`config.mk`:
```
export PLATFORM = ihp-sg13g2
export DESIGN_NAME = hazard_stall_flat
export DESIGN_NICKNAME = d
export VERILOG_FILES = /design/src/rtl/hazard_stall_pkg.sv /design/src/rtl/hazard_stall_if.sv /design/src/rtl/hazard_reg_decode.sv /design/src/rtl/hazard_stall.sv /design/src/flat_wrapper.sv
export SDC_FILE = /design/constraint.sdc
export NUM_CORES = 1
export LEC_CHECK = 0
export ABC_CLOCK_PERIOD_IN_PS = 2000
export BUFFER_PORTS_ARGS = -buffer_cell sg13g2_buf_2
export CAP_MARGIN = 20
export CORE_MARGIN = 30
export CORE_UTILIZATION = 35
export DETAILED_ROUTE_END_ITERATION = 12
export HOLD_SLACK_MARGIN = 0.05
export PLACE_DENSITY_LB_ADDON = 0.1
export REMOVE_ABC_BUFFERS = 1
export SKIP_CTS_REPAIR_TIMING = 1
export SYNTH_ARGS = -nofsm -noshare
export SYNTH_HDL_FRONTEND = slang
export SYNTH_HIERARCHICAL = 1
export SYNTH_SLANG_ARGS = --single-unit
```
`constraint.sdc`:
```
create_clock -name clk -period 2 [get_ports clk]
set_input_delay 0.4 -clock clk [delete_from_list [all_inputs] [get_ports clk]]
set_output_delay 0.4 -clock clk [all_outputs]
set_load 0.05 [all_outputs]
```
`src/rtl/hazard_stall_pkg.sv`:
```
// Shared pipeline constants for the hazard/stall unit: opcodes, FSM encoding
// and hazard-depth codes.
package hazard_stall_pkg;

  localparam int INSTR_W = 32;
  localparam int REG_W   = 5;
  localparam int CNT_W   = 16;

  localparam logic [5:0] OP_RTYPE = 6'h00;
  localparam logic [5:0] OP_LW    = 6'h23;
  localparam logic [5:0] OP_SW    = 6'h2B;
  localparam logic [5:0] OP_ADDI  = 6'h08;
  localparam logic [5:0] OP_BEQ   = 6'h04;
  localparam logic [5:0] OP_BNE   = 6'h05;

  localparam logic [0:0] ST_IDLE = 1'b0;
  localparam logic [0:0] ST_HOLD = 1'b1;

  typedef logic [1:0] depth_t;
  localparam depth_t DEPTH_NONE = 2'd0;
  localparam depth_t DEPTH_1    = 2'd1;
  localparam depth_t DEPTH_2    = 2'd2;

  function automatic logic is_branch_op(input logic [5:0] op);
    return (op == OP_BEQ) || (op == OP_BNE);
  endfunction

endpackage

```
`src/rtl/hazard_stall_if.sv`:
```
// Pipeline-side view of the hazard/stall unit: stage instructions, stage
// controls in, stall/flush controls out.
interface hazard_stall_if;
  import hazard_stall_pkg::*;

  logic [INSTR_W-1:0] id_instru;
  logic [INSTR_W-1:0] ex_instru;
  logic [INSTR_W-1:0] ex_mem_instru;
  logic               c_ex_MemRead;
  logic               c_ex_RegWrite;
  logic               c_ex_mem_MemRead;
  logic               c_id_branch_taken;
  logic               c_pc_write;
  logic               c_if_id_write;
  logic               c_id_ex_bubble;
  logic               c_if_id_flush;
  logic [CNT_W-1:0]   stall_cnt;

  modport master (
    output id_instru, ex_instru, ex_mem_instru,
    output c_ex_MemRead, c_ex_RegWrite, c_ex_mem_MemRead, c_id_branch_taken,
    input  c_pc_write, c_if_id_write, c_id_ex_bubble, c_if_id_flush, stall_cnt
  );

  modport slave (
    input  id_instru, ex_instru, ex_mem_instru,
    input  c_ex_MemRead, c_ex_RegWrite, c_ex_mem_MemRead, c_id_branch_taken,
    output c_pc_write, c_if_id_write, c_id_ex_bubble, c_if_id_flush, stall_cnt
  );
endinterface

```
`src/rtl/hazard_reg_decode.sv`:
```
// Register-usage decode of one pipeline stage's instruction: destination,
// source fields and whether rt is actually read.
module hazard_reg_decode
  import hazard_stall_pkg::*;
(
  input  logic [INSTR_W-1:0] instru,
  output logic [REG_W-1:0]   dest,
  output logic [REG_W-1:0]   rs,
  output logic [REG_W-1:0]   rt,
  output logic               rt_src,
  output logic               branch
);

  logic [5:0] op;
  logic       unused_low;

  assign op         = instru[31:26];
  assign rs         = instru[25:21];
  assign rt         = instru[20:16];
  assign unused_low = ^instru[10:0];

  // A zero dest means "writes nothing", so $zero can never create a hazard.
  always_comb begin
    dest = '0;
    case (op)
      OP_RTYPE:       dest = instru[15:11];
      OP_LW, OP_ADDI: dest = instru[20:16];
      default:        dest = '0;
    endcase
  end

  assign rt_src = (op == OP_RTYPE) || (op == OP_BEQ) || (op == OP_BNE) || (op == OP_SW);
  assign branch = is_branch_op(op);

endmodule

```
`src/rtl/hazard_stall.sv`:
```
// Load-use / branch-operand hazard detection with a two-state stall FSM.
// Optional stall-cycle statistics counter enabled by HAZARD_STATS_EN.
module hazard_stall
  import hazard_stall_pkg::*;
(
  input  logic        clk,
  input  logic        reset,
  hazard_stall_if.slave hz
);

  logic [REG_W-1:0] id_rs, id_rt, ex_dest, mem_dest;
  logic             id_rt_src, id_branch;
  logic [REG_W-1:0] unused_id_dest, unused_ex_rs, unused_ex_rt, unused_mem_rs, unused_mem_rt;
  logic             unused_ex_rt_src, unused_ex_branch, unused_mem_rt_src, unused_mem_branch;

  hazard_reg_decode u_dec_id (
    .instru(hz.id_instru), .dest(unused_id_dest), .rs(id_rs), .rt(id_rt),
    .rt_src(id_rt_src), .branch(id_branch)
  );

  hazard_reg_decode u_dec_ex (
    .instru(hz.ex_instru), .dest(ex_dest), .rs(unused_ex_rs), .rt(unused_ex_rt),
    .rt_src(unused_ex_rt_src), .branch(unused_ex_branch)
  );

  hazard_reg_decode u_dec_mem (
    .instru(hz.ex_mem_instru), .dest(mem_dest), .rs(unused_mem_rs), .rt(unused_mem_rt),
    .rt_src(unused_mem_rt_src), .branch(unused_mem_branch)
  );

  logic   ex_hit_src, ex_hit_br, mem_hit_br;
  logic   load_use, br_alu, br_mem, br_ex;
  depth_t depth;
  logic   stall;
  logic [0:0] state, state_nxt;

  assign ex_hit_src = (ex_dest != '0) &&
                      ((ex_dest == id_rs) || (id_rt_src && (ex_dest == id_rt)));
  assign ex_hit_br  = (ex_dest != '0) && ((ex_dest == id_rs) || (ex_dest == id_rt));
  assign mem_hit_br = (mem_dest != '0) && ((mem_dest == id_rs) || (mem_dest == id_rt));

  assign load_use = hz.c_ex_MemRead && ex_hit_src;
  assign br_alu   = id_branch && hz.c_ex_RegWrite && !hz.c_ex_MemRead && ex_hit_br;
  assign br_mem   = id_branch && hz.c_ex_mem_MemRead && mem_hit_br;
  assign br_ex    = id_branch && hz.c_ex_MemRead && ex_hit_br;

  always_comb begin
    depth = DEPTH_NONE;
    if (br_ex)
      depth = DEPTH_2;
    else if (load_use || br_alu || br_mem)
      depth = DEPTH_1;
  end

  // Reset gates the outputs directly so they recover without waiting for an edge.
  assign stall     = !reset && ((state == ST_HOLD) || (depth != DEPTH_NONE));
  assign state_nxt = ((state == ST_IDLE) && (depth == DEPTH_2)) ? ST_HOLD : ST_IDLE;

  always_ff @(posedge clk or posedge reset) begin
    if (reset)
      state <= ST_IDLE;
    else
      state <= state_nxt;
  end

  assign hz.c_pc_write     = !stall;
  assign hz.c_if_id_write  = !stall;
  assign hz.c_id_ex_bubble = stall;
  assign hz.c_if_id_flush  = !reset && hz.c_id_branch_taken && !stall;

`ifdef HAZARD_STATS_EN
  logic [CNT_W-1:0] stall_cnt_q;

  always_ff @(posedge clk or posedge reset) begin
    if (reset)
      stall_cnt_q <= '0;
    else if (stall && (stall_cnt_q != {CNT_W{1'b1}}))
      stall_cnt_q <= stall_cnt_q + {{(CNT_W-1){1'b0}}, 1'b1};
  end

  assign hz.stall_cnt = stall_cnt_q;
`else
  assign hz.stall_cnt = '0;
`endif

endmodule

```
`src/flat_wrapper.sv`:
```
// flat-port wrapper written by rule: the top's interface ports become plain ports
module hazard_stall_flat import hazard_stall_pkg::*;
  (clk, reset, hz_id_instru, hz_ex_instru, hz_ex_mem_instru, hz_c_ex_MemRead, hz_c_ex_RegWrite, hz_c_ex_mem_MemRead, hz_c_id_branch_taken, hz_c_pc_write, hz_c_if_id_write, hz_c_id_ex_bubble, hz_c_if_id_flush, hz_stall_cnt);
  hazard_stall_if hz_i ();
  input  logic clk;
  input  logic reset;
  input wire logic [$bits(hz_i.id_instru)-1:0] hz_id_instru;
  input wire logic [$bits(hz_i.ex_instru)-1:0] hz_ex_instru;
  input wire logic [$bits(hz_i.ex_mem_instru)-1:0] hz_ex_mem_instru;
  input wire logic [$bits(hz_i.c_ex_MemRead)-1:0] hz_c_ex_MemRead;
  input wire logic [$bits(hz_i.c_ex_RegWrite)-1:0] hz_c_ex_RegWrite;
  input wire logic [$bits(hz_i.c_ex_mem_MemRead)-1:0] hz_c_ex_mem_MemRead;
  input wire logic [$bits(hz_i.c_id_branch_taken)-1:0] hz_c_id_branch_taken;
  output wire logic [$bits(hz_i.c_pc_write)-1:0] hz_c_pc_write;
  output wire logic [$bits(hz_i.c_if_id_write)-1:0] hz_c_if_id_write;
  output wire logic [$bits(hz_i.c_id_ex_bubble)-1:0] hz_c_id_ex_bubble;
  output wire logic [$bits(hz_i.c_if_id_flush)-1:0] hz_c_if_id_flush;
  output wire logic [$bits(hz_i.stall_cnt)-1:0] hz_stall_cnt;
  assign hz_i.id_instru = hz_id_instru;
  assign hz_i.ex_instru = hz_ex_instru;
  assign hz_i.ex_mem_instru = hz_ex_mem_instru;
  assign hz_i.c_ex_MemRead = hz_c_ex_MemRead;
  assign hz_i.c_ex_RegWrite = hz_c_ex_RegWrite;
  assign hz_i.c_ex_mem_MemRead = hz_c_ex_mem_MemRead;
  assign hz_i.c_id_branch_taken = hz_c_id_branch_taken;
  assign hz_c_pc_write = hz_i.c_pc_write;
  assign hz_c_if_id_write = hz_i.c_if_id_write;
  assign hz_c_id_ex_bubble = hz_i.c_id_ex_bubble;
  assign hz_c_if_id_flush = hz_i.c_if_id_flush;
  assign hz_stall_cnt = hz_i.stall_cnt;
  hazard_stall u_core (.clk(clk), .reset(reset), .hz(hz_i));
endmodule
```
==> results.py <==
metrics = {
    "outcome": {
        "outcome": "complete, but fails checks",
        "violations": "negative setup slack",
    },
    "worst_setup_path": {
        "start_kind": "primary input",
        "cp_top_family": "compound AO/OA/AOI/OAI gates",
        "worst_ep_required_time_ps": 1600,
        "critical_path_class": "in -> out",
        "cpPeakStageDelay_ps": 200,
        "critical_path_depth": 12,
        "crit_arrival_ps": 1870,
        "r2r_start": "u_core/state",
        "reg2reg_depth": 1,
        "reg2reg_slack_ps": 1570,
        "cp_cell_sequence": "buf_8 > nor2b_2 > a22oi_1 > buf_1 > o21ai_1 > xor2_1 > nor3_2 > a22oi_1 > nor3_1 > o21ai_1 > a21o_1 > buf_4",
        "crit_buf_inv": 3,
        "crit_start": "hz_ex_instru[26]",
        "r2r_end": "u_core/state",
        "slowest_stage": "o21ai_1",
        "worstSetupEndpointType": "output port",
        "worst-path-max-fanout": 5,
        "crit_path_end": "hz_c_pc_write",
    },
    "placed_design": {
        "dpl_cell_area_um2": 1930,
        "globalplace.congestion": 0.586,
        "io_buffer_count": 57,
        "dp_hpwl_um": 4570,
    },
    "die": {
        "io_pins": 122,
        "num_rows": 16,
        "fp.dieW_um": 122,
        "tap_cells": 0,
        "design.core.area_um2": 3720,
        "initial_utilization_pct": 36.3,
        "die-area_um2": 14900,
        "die_h_um": 122,
    },
    "power": {
        "power_leader": "combinational logic",
        "p_switching_mw": 0.0743,
        "powerDensity_nw_per_um2": 79.3,
        "totalPowerFinal_mw": 0.162,
        "p_seq_mw": 0.0273,
        "power_frac_comb_pct": 83.1,
        "p_leak_nw": 117,
        "sw_frac_of_total_pct": 45.9,
        "peakVddDrop_v": 0.000544,
        "p_comb_mw": 0.134,
        "p_int_mw": 0.0874,
        "pwr-share-seq_pct": 16.9,
    },
    "job": {
        "drv_cap": 0,
    },
    "routing": {
        "wl_um": 4890,
        "num_vias": 958,
        "drt-initial-drc-count": 33,
        "dr.pass1.iters": 3,
        "drc_errors": 0,
        "drtAntennaViolNets": 0,
        "via_per_inst": 4.81,
        "avgRoutedWirePerCell_um": 24.6,
    },
    "timing": {
        "post-route-period-util_pct": 114,
        "fin_ws_ps": -273,
        "hold_viol": 0,
        "finClkSkew_ps": 0,
        "rsz0062_at_grt": "true",
        "slew_violations": 0,
        "setup_viol": 4,
        "worst_pin_slew_ps": 244,
        "fmax_mhz": 440,
        "fanout_violations": 0,
        "period_minus_slack_ps": 2270,
        "max_slew_margin_pct": 90.3,
    },
    "yosys": {
        "ys_warn_count": 7,
        "syn_inst": 133,
        "synth_area_per_cell_um2": 10.1,
        "synth_area_um2": 1350,
    },
    "finish": {
        "final_nets": 303,
        "largest_reg_flops": 1,
        "top_register": "u_core/state",
        "reg.largest.list": "u_core/state: 1 flops",
        "utilization_pct": 54.9,
        "final_area_um2": 2040,
        "area_growth_pct": 51.1,
        "antenna_cells": 0,
        "layout-drive-gt1-share_pct": 35.2,
    },
    "hold_path": {
        "hold_path.class": "reg -> reg",
        "hold_start": "u_core/state",
    },
    "grt": {
        "overflow": 0,
        "first_global_vias": 1071,
        "grt_max_degree": 6,
        "antenna_found_initial": 0,
        "grt_pass1_wl_um": 6800,
        "track_usage_pct": 4.21,
    },
    "clock_network": {
        "cts.clk_slew.worst_paths_ps": 0,
        "clock_latency_ps": 0,
    },
}
==> routing by layer <==
metal | wire (µm) | global-route usage (%) | up-vias
Metal1 | - | - | 543
Metal2 | 2410 | 9.05 | 415
Metal5 | 0 | 0 | -
Metal3 | 2480 | 7.86 | 0
Metal4 | 0 | 0 | 0
==> power groups by stage <==
stage	combinational [mW]	sequential, mW	clock (mW)
after floorplan	0.0679	0.0273	0
after global placement	0.121	0.0273	0
after detailed placement	0.124	0.0273	0
after CTS	0.124	0.0273	0
after global routing	0.144	0.0273	0
==> how the worst min path moves through the flow <==
stage               slack, ps      endpoint  cells after the start
floorplan                 240  u_core/state                      1
global placement          250  u_core/state                      1
detailed placement        250  u_core/state                      1
CTS                       250  u_core/state                      1
global route              270  u_core/state                      1
finish                    250  u_core/state                      1
==> layout make-up <==
class | count | area, µm²
tie | 16 | 116
sequential | 1 | 49.0
fill | 228 | 1680
multi-input combinational | 98 | 1070
inverter | 6 | 32.7
timing repair buffer | 78 | 767
==> layout by cell type, fill, tap and decap left out, drive strengths merged <==
cell type and count:
nor4 2, buf 78, inv 6, tielo 16
and4 1, a22oi 4, nand2b 1, dfrbpq 1
nand2 10, nand3 12, or4 1, xor2 16
and2 4, o21ai 14, xnor2 4, a21oi 3
nor2b 5, nor3 11, nor2 8, nand4 1
a21o 1
==> metrics by stage <==
step,hold WS [ps],setup TNS [ps],instances,worst slack (ps)
2_1_floorplan,239,-366,121,-112
3_3_place_gp,253,-974,198,-265
3_5_place_dp,253,-1100,198,-295
4_1_cts,253,-1120,198,-299
5_1_grt,265,-1570,199,-416
6_report,254,-983,199,-273
No activity file was read; power rests on OpenSTA's default activity.
